### src/rtl/cpu_types_pkg.sv
// Shared datapath types for the memory stage: word type, stage FSM states
// and the byte-offset width ignored by the word-address compares.
package cpu_types_pkg;

  typedef logic [31:0] word_t;

  typedef enum logic [1:0] {
    IDLE = 2'd0,
    WAIT = 2'd1,
    HELD = 2'd2
  } memstate_t;

  localparam int WBYTE_OFF = 2;

endpackage

### src/rtl/mem_stage_if.sv
// Data-cache port of the memory stage: request side driven by the stage
// (master), completion/read data and coherence snoop driven by the cache
// (slave).
interface mem_stage_if #(
  parameter int WORD_W = 32
);
  logic              dmemREN;
  logic              dmemWEN;
  logic [WORD_W-1:0] dmemaddr;
  logic [WORD_W-1:0] dmemstore;
  logic              dhit;
  logic [WORD_W-1:0] dload;
  logic              ccinv;
  logic [WORD_W-1:0] ccaddr;

  modport master (
    output dmemREN, dmemWEN, dmemaddr, dmemstore,
    input  dhit, dload, ccinv, ccaddr
  );

  modport slave (
    input  dmemREN, dmemWEN, dmemaddr, dmemstore,
    output dhit, dload, ccinv, ccaddr
  );
endinterface

### src/rtl/link_reg.sv
// Load-linked / store-conditional link register. Holds the word address of
// the last completed LL, compares it against SC addresses and coherence
// invalidates (byte offset ignored), and reports whether the SC fails.
// An invalidate matching an LL completing in the same cycle wins.
module link_reg
  import cpu_types_pkg::*;
#(
  parameter int WORD_W = 32
) (
  input  logic              CLK,
  input  logic              nRST,
  input  logic              ll_hit,    // LL completing this cycle
  input  logic              sc_issue,  // SC presented to the cache this cycle
  input  logic              SC_in,
  input  logic              dhit,
  input  logic [WORD_W-1:0] addr_in,
  input  logic              ccinv,
  input  logic [WORD_W-1:0] ccaddr,
  output logic              sc_fail
);

  localparam int AW = WORD_W - WBYTE_OFF;

  logic          link_valid_q, link_valid_d;
  logic [AW-1:0] link_addr_q, link_addr_d;
  logic          match_s, inv_old_s, inv_new_s, sc_done_s;
  logic          unused_s;

  assign unused_s = ^{addr_in[WBYTE_OFF-1:0], ccaddr[WBYTE_OFF-1:0]};

  // Address compares, SC outcome and SC completion (a failed SC completes at once)
  always_comb begin
    match_s   = link_valid_q & (link_addr_q == addr_in[WORD_W-1:WBYTE_OFF]);
    inv_old_s = ccinv & (ccaddr[WORD_W-1:WBYTE_OFF] == link_addr_q);
    inv_new_s = ccinv & (ccaddr[WORD_W-1:WBYTE_OFF] == addr_in[WORD_W-1:WBYTE_OFF]);
    sc_fail   = SC_in & ~match_s;
    sc_done_s = sc_issue & (sc_fail | dhit);
  end

  // Next link state: LL sets (unless invalidated in the same cycle), SC or snoop clears
  always_comb begin
    link_valid_d = link_valid_q;
    link_addr_d  = link_addr_q;
    if (ll_hit) begin
      link_addr_d  = addr_in[WORD_W-1:WBYTE_OFF];
      link_valid_d = ~inv_new_s;
    end else if (sc_done_s | inv_old_s) begin
      link_valid_d = 1'b0;
    end else begin
      link_valid_d = link_valid_q;
    end
  end

  // Link register flops
  always_ff @(posedge CLK or negedge nRST) begin
    if (!nRST) begin
      link_valid_q <= 1'b0;
      link_addr_q  <= '0;
    end else begin
      link_valid_q <= link_valid_d;
      link_addr_q  <= link_addr_d;
    end
  end

endmodule

### src/rtl/mem_stage.sv
// Memory-access stage: drives the data-cache request, stalls the pipeline on
// a miss, holds the returned word while a downstream hazard freezes the
// pipeline, and gates the register-write qualifier.
// Optional feature macro LLSC_EN: when defined, LL/SC use the link register
// (link_reg); otherwise LL is a plain load and SC an unconditional store
// returning 1.
module mem_stage
  import cpu_types_pkg::*;
#(
  parameter int WORD_W = 32
) (
  input  logic              CLK,
  input  logic              nRST,
  input  logic              memREN_in,
  input  logic              memWEN_in,
  input  logic              LL_in,
  input  logic              SC_in,
  input  logic [WORD_W-1:0] addr_in,
  input  logic [WORD_W-1:0] store_in,
  input  logic              regWEN_in,
  input  logic              pipe_stall,
  mem_stage_if.master       bus,
  output logic              mem_stall,
  output logic [WORD_W-1:0] dmemload_out,
  output logic              regWEN_out
);

  memstate_t         state_q, state_d;
  logic [WORD_W-1:0] held_q, held_d;
  logic              live_s, access_s, advance_s, sc_fail_s;
  logic [WORD_W-1:0] result_s;

  assign live_s    = (state_q != HELD);
  assign advance_s = ~pipe_stall;
  assign access_s  = memREN_in | (memWEN_in & ~sc_fail_s);

`ifdef LLSC_EN
  link_reg #(.WORD_W(WORD_W)) u_link (
    .CLK      (CLK),
    .nRST     (nRST),
    .ll_hit   (LL_in & memREN_in & bus.dhit & live_s),
    .sc_issue (SC_in & memWEN_in & live_s),
    .SC_in    (SC_in),
    .dhit     (bus.dhit),
    .addr_in  (addr_in),
    .ccinv    (bus.ccinv),
    .ccaddr   (bus.ccaddr),
    .sc_fail  (sc_fail_s)
  );
`else
  logic unused_s;
  assign unused_s  = ^{LL_in, bus.ccinv, bus.ccaddr};
  assign sc_fail_s = 1'b0;
`endif

  // Word the instruction produces this cycle: SC status, load data, or zero
  always_comb begin
    if (SC_in) begin
      result_s = {{(WORD_W-1){1'b0}}, ~sc_fail_s};
    end else if (memREN_in) begin
      result_s = bus.dload;
    end else begin
      result_s = '0;
    end
  end

  // Cache requests, stall and MEM/WB-facing outputs; HELD replays the latched word
  always_comb begin
    bus.dmemREN   = memREN_in & live_s;
    bus.dmemWEN   = memWEN_in & ~sc_fail_s & live_s;
    bus.dmemaddr  = addr_in;
    bus.dmemstore = store_in;
    mem_stall     = access_s & ~bus.dhit & live_s;
    regWEN_out    = regWEN_in & ~mem_stall;
    dmemload_out  = live_s ? result_s : held_q;
  end

  // FSM next state and capture of the result when the pipe is frozen at completion
  always_comb begin
    state_d = state_q;
    held_d  = held_q;
    case (state_q)
      IDLE: begin
        if (access_s & bus.dhit & ~advance_s) begin
          state_d = HELD;
          held_d  = result_s;
        end else if (access_s & ~bus.dhit) begin
          state_d = WAIT;
        end else begin
          state_d = IDLE;
        end
      end
      WAIT: begin
        // An SC losing its link mid-wait drops the access; do not wait for it
        if (~access_s) begin
          state_d = IDLE;
        end else if (bus.dhit & advance_s) begin
          state_d = IDLE;
        end else if (bus.dhit) begin
          state_d = HELD;
          held_d  = result_s;
        end else begin
          state_d = WAIT;
        end
      end
      HELD: begin
        if (advance_s) begin
          state_d = IDLE;
        end else begin
          state_d = HELD;
        end
      end
      default: state_d = IDLE;
    endcase
  end

  // FSM and held-word flops
  always_ff @(posedge CLK or negedge nRST) begin
    if (!nRST) begin
      state_q <= IDLE;
      held_q  <= '0;
    end else begin
      state_q <= state_d;
      held_q  <= held_d;
    end
  end

endmodule

### src/flat_wrapper.sv
// flat-port wrapper written by rule: the top's interface ports become plain ports
module mem_stage_flat import cpu_types_pkg::*;
#(
  parameter int WORD_W = 32
)
  (CLK, nRST, memREN_in, memWEN_in, LL_in, SC_in, addr_in, store_in, regWEN_in, pipe_stall, mem_stall, dmemload_out, regWEN_out, bus_dmemREN, bus_dmemWEN, bus_dmemaddr, bus_dmemstore, bus_dhit, bus_dload, bus_ccinv, bus_ccaddr);
  mem_stage_if #(.WORD_W(WORD_W)) bus_i ();
  input  logic CLK;
  input  logic nRST;
  input  logic memREN_in;
  input  logic memWEN_in;
  input  logic LL_in;
  input  logic SC_in;
  input  logic [WORD_W-1:0] addr_in;
  input  logic [WORD_W-1:0] store_in;
  input  logic regWEN_in;
  input  logic pipe_stall;
  output logic mem_stall;
  output logic [WORD_W-1:0] dmemload_out;
  output logic regWEN_out;
  output wire logic [$bits(bus_i.dmemREN)-1:0] bus_dmemREN;
  output wire logic [$bits(bus_i.dmemWEN)-1:0] bus_dmemWEN;
  output wire logic [$bits(bus_i.dmemaddr)-1:0] bus_dmemaddr;
  output wire logic [$bits(bus_i.dmemstore)-1:0] bus_dmemstore;
  input wire logic [$bits(bus_i.dhit)-1:0] bus_dhit;
  input wire logic [$bits(bus_i.dload)-1:0] bus_dload;
  input wire logic [$bits(bus_i.ccinv)-1:0] bus_ccinv;
  input wire logic [$bits(bus_i.ccaddr)-1:0] bus_ccaddr;
  assign bus_dmemREN = bus_i.dmemREN;
  assign bus_dmemWEN = bus_i.dmemWEN;
  assign bus_dmemaddr = bus_i.dmemaddr;
  assign bus_dmemstore = bus_i.dmemstore;
  assign bus_i.dhit = bus_dhit;
  assign bus_i.dload = bus_dload;
  assign bus_i.ccinv = bus_ccinv;
  assign bus_i.ccaddr = bus_ccaddr;
  mem_stage #(.WORD_W(WORD_W)) u_core (.CLK(CLK), .nRST(nRST), .memREN_in(memREN_in), .memWEN_in(memWEN_in), .LL_in(LL_in), .SC_in(SC_in), .addr_in(addr_in), .store_in(store_in), .regWEN_in(regWEN_in), .pipe_stall(pipe_stall), .bus(bus_i), .mem_stall(mem_stall), .dmemload_out(dmemload_out), .regWEN_out(regWEN_out));
endmodule
### config.mk
export PLATFORM = ihp-sg13g2
export DESIGN_NAME = mem_stage_flat
export DESIGN_NICKNAME = d
export VERILOG_FILES = /design/src/rtl/cpu_types_pkg.sv /design/src/rtl/mem_stage_if.sv /design/src/rtl/link_reg.sv /design/src/rtl/mem_stage.sv /design/src/flat_wrapper.sv
export SDC_FILE = /design/constraint.sdc
export NUM_CORES = 1
export LEC_CHECK = 0
export BUFFER_PORTS_ARGS = -buffer_cell sg13g2_buf_2
export CAP_MARGIN = 20
export CORE_UTILIZATION = 39
export DETAILED_ROUTE_END_ITERATION = 7
export PLACE_DENSITY_LB_ADDON = 0.12
export SLEW_MARGIN = 20
export SYNTH_ARGS = -nofsm -noshare
export SYNTH_HDL_FRONTEND = slang
export SYNTH_SLANG_ARGS = --single-unit
### constraint.sdc
create_clock -name CLK -period 1.1 [get_ports CLK]
set_input_delay 0.22 -clock CLK [delete_from_list [all_inputs] [get_ports CLK]]
set_output_delay 0.22 -clock CLK [all_outputs]
set_load 0.02 [all_outputs]
==> results of run 1 <==
logic make-up after synthesis:
logic type / share of synthesized area (%)
buffers and inverters: 15.4
AOI/OAI and AO/OA: 0.663
and+or+nand+nor: 10.1
DFF: 43.5
muxes: 30.3
layout by cell type (no fill, tap or decap):
cell type   n
buf_4       9
and2_1     33
a21o_1      2
nand2b_2    1
buf_2      67
dfrbpq_1   33
mux2_1     64
nor2_2      1
nor3_1      1
inv_1       6
nor3_2      2
dfrbpq_2    1
nand2_1     1
nor2b_1     2
buf_1      40
buf_8      22
buf_16      4
nor2b_2     1
final cells by class:
cell class / count / area share [%]
Timing Repair Buffer: 133 / 31.8
Multi-Input combinational cell: 108 / 31.7
Sequential cell: 34 / 33.2
Clock inverter: 6 / 0.651
Clock buffer: 9 / 2.60
worst max-delay path by stage:
stage | to | slack (ns) | cells after the start
2_1_floorplan | dmemload_out[0] | 0.11 | 4
3_3_place_gp | dmemload_out[10] | -0.06 | 7
5_1_grt | dmemload_out[10] | -0.17 | 5
6_report | dmemload_out[10] | -0.09 | 5
3_5_place_dp | dmemload_out[9] | -0.08 | 7
4_1_cts | dmemload_out[22] | -0.16 | 5
flip-flops by register name, summed over array words and instances (netlist names):
name,flops
u_core.held_q,32
u_core.state_q,2
power by group:
part	switching (mW)	internal, mW
combinational	0.238	0.411
clock	0.306	0.316
sequential	0.0448	1.86
per-stage QoR:
| stage | power, mW | setup TNS, ns |
|---|---|---|
| floorplan | 2.35 | 0 |
| global placement | 2.44 | -1.10 |
| detailed placement | 2.46 | -1.57 |
| CTS | 3.15 | -4.00 |
| global route | 3.30 | -4.81 |
| finish | 3.18 | -2.55 |
per-layer routing:
layer	share of wire [%]	global-route usage, %	vias up
Metal1	-	-	827
Metal2	54	16.5	729
Metal3	43	9.70	50
Metal4	2.8	0.576	2
Metal5	0.012	0	-
cell usage after synthesis:
cell type	number
and2_1	33
buf_2	3
dfrbpq_1	34
a21o_1	2
nor3_1	2
nand2_1	1
nand2b_1	1
mux2_1	64
nor2_2	1
buf_8	3
nor3_2	1
nor2b_1	3
buf_1	68
timing repair:
action	CTS	global route
setup endpoints to repair	34	36
resized for setup	20	11
setup buffers	4	3
critical path, cell delays in order, from the launching register on:
cell      delay, ns
dfrbpq_1       0.18
nand2b_2       0.14
buf_8          0.11
buf_16         0.08
mux2_1         0.15
buf_8          0.09
==> results.yml, run 1 <==
sta:
  max_freq_mhz: 837
  fanout_violations: 0
  finalClockSkew_ns: 0.00345
  hold_viol: 0
  min_period_over_period_pct: 109
  setup-violations-final: 34
  fin_ws_ns: -0.0942
  whs_ns: 0.149
  rsz0062_at_grt: "true"
  relSlewSlack_pct: 92.0
  layout_min_cycle_time_ns: 1.19
  tightest_slew_ns: 0.201
  finalMaxSlewViolations: 0
cells_and_area:
  fin_nets: 424
  n_antenna_cell: 0
  fillers: 531
  final_core_util_pct: 54.0
  final_cells: 290
  area_delta_synth_final_pct: 31.0
  multi_input_area_sq_mm: 0.00159
  stdcell_area_sq_mm: 0.00502
  final-seq-area_sq_mm: 0.00167
  drive_above_1_share_pct: 37.2
die:
  core_area_sq_mm: 0.00930
  die_w_microns: 134
  initial_utilization_pct: 41.2
  die_area_sq_mm: 0.0180
  num_rows: 25
  io_pins: 238
  die_h_microns: 134
  taps: 0
global_routing:
  grt_pass1_wl_microns: 12500
  antenna_found_initial: 0
  grtUsageTotal_pct: 6.47
  grt_max_degree: 9
  overflow: 0
  first_global_vias: 1833
logic_synthesis:
  ys_seq_area_share_pct: 43.5
  yosys_register_bits: 34
  syn_area_sq_mm: 0.00383
  syn-num-nets: 354
  synthDistinctLibCells: 13
  synth_area_leaders: "dfrbpq_1 (43%), mux2_1 (30%), buf_1 (13%)"
  synth_top_area_cell: "dfrbpq_1"
  ys.warnings.count: 1
  netlist_instances: 216
  syn_avg_cell_area_sq_um: 17.7
  synth_top_cell_area_share_pct: 43.5
drt:
  wl_per_cell_microns: 29.4
  route.metal4.wl_microns: 238
  drc_errors: 0
  viasPerCell: 5.54
  detail_route.iter0.violations: 103
  routed-wl-metal3_microns: 3690
  antenna_left: 0
  vias: 1608
  drt-metal2-wl_microns: 4600
  routed_wl_microns: 8530
  firstDrtPassIters: 5
place:
  place.gp.congestion: 0.535
  place_hpwl_microns: 6900
  dp_slack_ns: -0.0800
  post_dp_cell_area_sq_mm: 0.00443
  io_buffers: 75
  post-place-cells: 269
worst_setup_path:
  r2r_cells: 5
  crit_type: "reg2out"
  reg2reg_to: "u_core.held_q[29]$_DFFE_PN0P_"
  cp-startpoint: "u_core.state_q[0]$_DFF_PN0_"
  required_ns: 0.88
  reg2reg_setup_slack_ns: 0.12
  path_max_fanout: 8
  worstReg2RegStart: "u_core.state_q[1]$_DFF_PN0_"
  crit_arrival_ns: 0.97
  cp-start-kind: "flop"
  worstSetupEndpointType: "output port"
cts:
  clk_path_buf_depth: 2
  tritoncts: "done"
  root_buffer: "buf_4"
  clk_pin_slew_ns: 0.04
  clock_latency_ns: 0.22
  cts-buffers-inserted: 9
  cts-hold-fix-buffers: 0
  numClockSinks: 34
  htreeDepth: 3
min_path:
  hp-class: "in2reg"
  hold_path.startpoint: "bus_dhit"
  whs_path_depth: 2
  hold_path_end: "u_core.state_q[0]$_DFF_PN0_"
power_and_ir_drop:
  ir_worst_vdd_mv: 4.02
  p_per_area_mw_per_mm2: 633
  leakage_nw: 308
status:
  violations: "negative setup slack"
  status: "finished with violations"
flow_run:
  cap_violations: 0
Note: power is estimated with default switching activity, not from simulation.
==> run 2: changes to the inputs <==
--- a/config.mk
+++ b/config.mk
@@ -5,9 +5,10 @@
 export SDC_FILE = /design/constraint.sdc
 export NUM_CORES = 1
 export LEC_CHECK = 0
+export ABC_AREA = 1
 export BUFFER_PORTS_ARGS = -buffer_cell sg13g2_buf_2
 export CAP_MARGIN = 20
-export CORE_UTILIZATION = 39
+export CORE_UTILIZATION = 41
 export DETAILED_ROUTE_END_ITERATION = 7
 export PLACE_DENSITY_LB_ADDON = 0.12
 export SLEW_MARGIN = 20
==> run 2 against run 1 <==
The run still ends with negative setup slack unresolved. Critical path depth rose by 2. Clock power barely moved. Global-route usage fell by 0.065 points. Sequential power barely moved. Clock-buffer cell count did not move. Sequential cell count did not move. Register-to-register slack improved by 0.03 ns. Highest routed layer is now Metal4.
==> results.yml, run 2 <==
cts:
  htreeDepth: 3
  root_buffer: "buf_4"
  cts-buffers-inserted: 9
  clk_path_buf_depth: 2
  clock_latency_ns: 0.22
  tritoncts: "done"
  numClockSinks: 34
  clk_pin_slew_ns: 0.04
logic_synthesis:
  synth_top_cell_area_share_pct: 38.8
  netlist_instances: 354
  syn_area_sq_mm: 0.00430
  yosysMostFrequentCell: "nand2_1"
  yosys_register_bits: 34
  synthDistinctLibCells: 18
  synth_area_leaders: "dfrbpq_1 (39%), nand2_1 (18%), buf_1 (11%)"
  synth_top_area_cell: "dfrbpq_1"
  ys_seq_area_share_pct: 38.8
  syn_avg_cell_area_sq_um: 12.1
  syn-num-nets: 492
  synthFlopType: "dfrbpq_1"
  ys.warnings.count: 1
  synth.top_cells.by_count: "nand2_1 (109), buf_1 (64), dfrbpq_1 (34), nor2b_1 (34)"
worst_setup_path:
  crit_arrival_ns: 1.00
  crit_type: "reg2out"
  path_max_fanout: 8
  cp-start-kind: "flop"
  worstReg2RegStart: "u_core.state_q[1]$_DFF_PN0_"
  required_ns: 0.88
  worst_path_max_delay_cell: "dfrbpq_2"
  crit_top_cell: "inv_4"
  worstSetupEndpointType: "output port"
  cp_top_family: "buffers and inverters"
  cp_num_buf_inv: 5
  worstPathCellList: "inv_4 -> nor2_2 -> inv_4 -> buf_16 -> buf_8 -> o21ai_1 -> buf_2"
  slowest_delay_ns: 0.20
  cp-startpoint: "u_core.state_q[1]$_DFF_PN0_"
place:
  dp_slack_ns: -0.0950
  place.gp.congestion: 0.515
  io_buffers: 75
  place_hpwl_microns: 6690
  post_dp_cell_area_sq_mm: 0.00485
sta:
  max_freq_mhz: 818
  relSlewSlack_pct: 90.5
  fin_ws_ns: -0.123
  rsz0062_at_grt: "true"
  min_period_over_period_pct: 111
  finalClockSkew_ns: 0.00551
  hold_viol: 0
  fanout_violations: 0
  finalMaxSlewViolations: 0
  tightest_slew_ns: 0.239
  layout_min_cycle_time_ns: 1.22
  setup-violations-final: 33
drt:
  drt-metal2-wl_microns: 4660
  firstDrtPassIters: 4
  routed-wl-metal3_microns: 3790
  route.metal4.wl_microns: 170
  wl_per_cell_microns: 19.8
  routed_wl_microns: 8620
  vias: 2148
  drc_errors: 0
  viasPerCell: 4.93
  detail_route.iter0.violations: 96
  antenna_left: 0
cells_and_area:
  mostFrequentLayoutCells: "nand2_1 (107), buf_2 (79), buf_1 (47), inv_1 (38), nor2b_1 (34)"
  final_core_util_pct: 53.8
  drive_above_1_share_pct: 32.3
  n_antenna_cell: 0
  stdcell_area_sq_mm: 0.00538
  area_delta_synth_final_pct: 25.2
  top_register: "u_core.held_q"
  largest_register_ffs: 32
  top_regs: "u_core.held_q: 32 flops, u_core.state_q: 2 flops"
  fin_nets: 570
  layout_commonest_cell: "nand2_1"
global_routing:
  overflow: 0
  first_global_vias: 2246
  grt_pass1_wl_microns: 13700
  grtUsageTotal_pct: 6.40
  grt_max_degree: 9
  antenna_found_initial: 0
die:
  initial_utilization_pct: 43.0
  taps: 0
  io_pins: 238
  die_h_microns: 137
  die_area_sq_mm: 0.0189
  core_area_sq_mm: 0.0100
  num_rows: 26
  die_w_microns: 137
power_and_ir_drop:
  p_per_area_mw_per_mm2: 583
  leakage_nw: 318
  ir_worst_vdd_mv: 7.03
  power_mw: 3.14
status:
  status: "finished with violations"
  violations: "negative setup slack"
flow_run:
  cap_violations: 0
min_path:
  hold_path.startpoint: "bus_dhit"
  hp-class: "in2reg"
## run 2: changes by cell type in the layout (fill, tap and decap cells not counted), moves of 11 or more
| cell | before | now |
|---|---|---|
| and2_1 | 33 | 0 |
| inv_1 | 6 | 38 |
| o21ai_1 | 0 | 32 |
| nor2b_1 | 2 | 34 |
| nand2_1 | 1 | 107 |
| buf_8 | 22 | 11 |
| buf_2 | 67 | 79 |
| nand2_2 | 0 | 25 |
| mux2_1 | 64 | 0 |
## run 2: routing by layer
metal	vias up	GRT usage [%]	share of wire, %
Metal5	-	0	0
Metal4	0	0.294	2.0
Metal1	1188	-	-
Metal2	924	15.7	54
Metal3	36	10.3	44
## run 2: what timing repair did
item	CTS	global route
pin swaps	7	11
endpoints found under the hold margin	0	0
setup buffers	5	1
resized for setup	20	15
hold buffers	0	0
gates cloned	0	0
setup endpoints to repair	34	35
## run 2: cell type report
type,instances,area [sq um]
clock buffer,9,131
clock inverter,6,32.7
fill,621,4620
inverter,34,196
multi-input combinational,207,1750
sequential,34,1670
timing repair buffer,146,1600
## run 2: power breakdown
part / switching, mW / total (mW) / internal [mW]
clock network: 0.309 / 0.625 / 0.316
registers: 0.0412 / 1.88 / 1.84
logic: 0.304 / 0.630 / 0.326
## run 2: worst paths after layout
path                                                 end  cells after the start  slack (ns)
setup reg to reg           u_core.held_q[26]$_DFFE_PN0P_                      8        0.15
min in group asynchronous  u_core.held_q[30]$_DFFE_PN0P_                      1        0.23
setup / recovery                         dmemload_out[7]                      7       -0.12
hold reg to reg             u_core.held_q[4]$_DFFE_PN0P_                      2        0.29
hold / removal               u_core.state_q[0]$_DFF_PN0_                      2        0.15
max in group asynchronous  u_core.held_q[17]$_DFFE_PN0P_                      2        0.56
## run 2: cells by family after synthesis
kind of cell	count (synthesis)	share of synthesized area (%)
buf+inv	113	20.9
compound gates	33	7.05
flops	34	38.8
simple gates	174	33.3
## run 2: stage by stage
step	hold WS, ns	setup TNS [ns]	std cells
after global routing	0.122	-6.29	436
after detailed placement	0.282	-1.99	415
after floorplan	0.265	0	354
after CTS	0.126	-3.52	435
after global placement	0.277	-1.67	415
final	0.149	-3.03	436
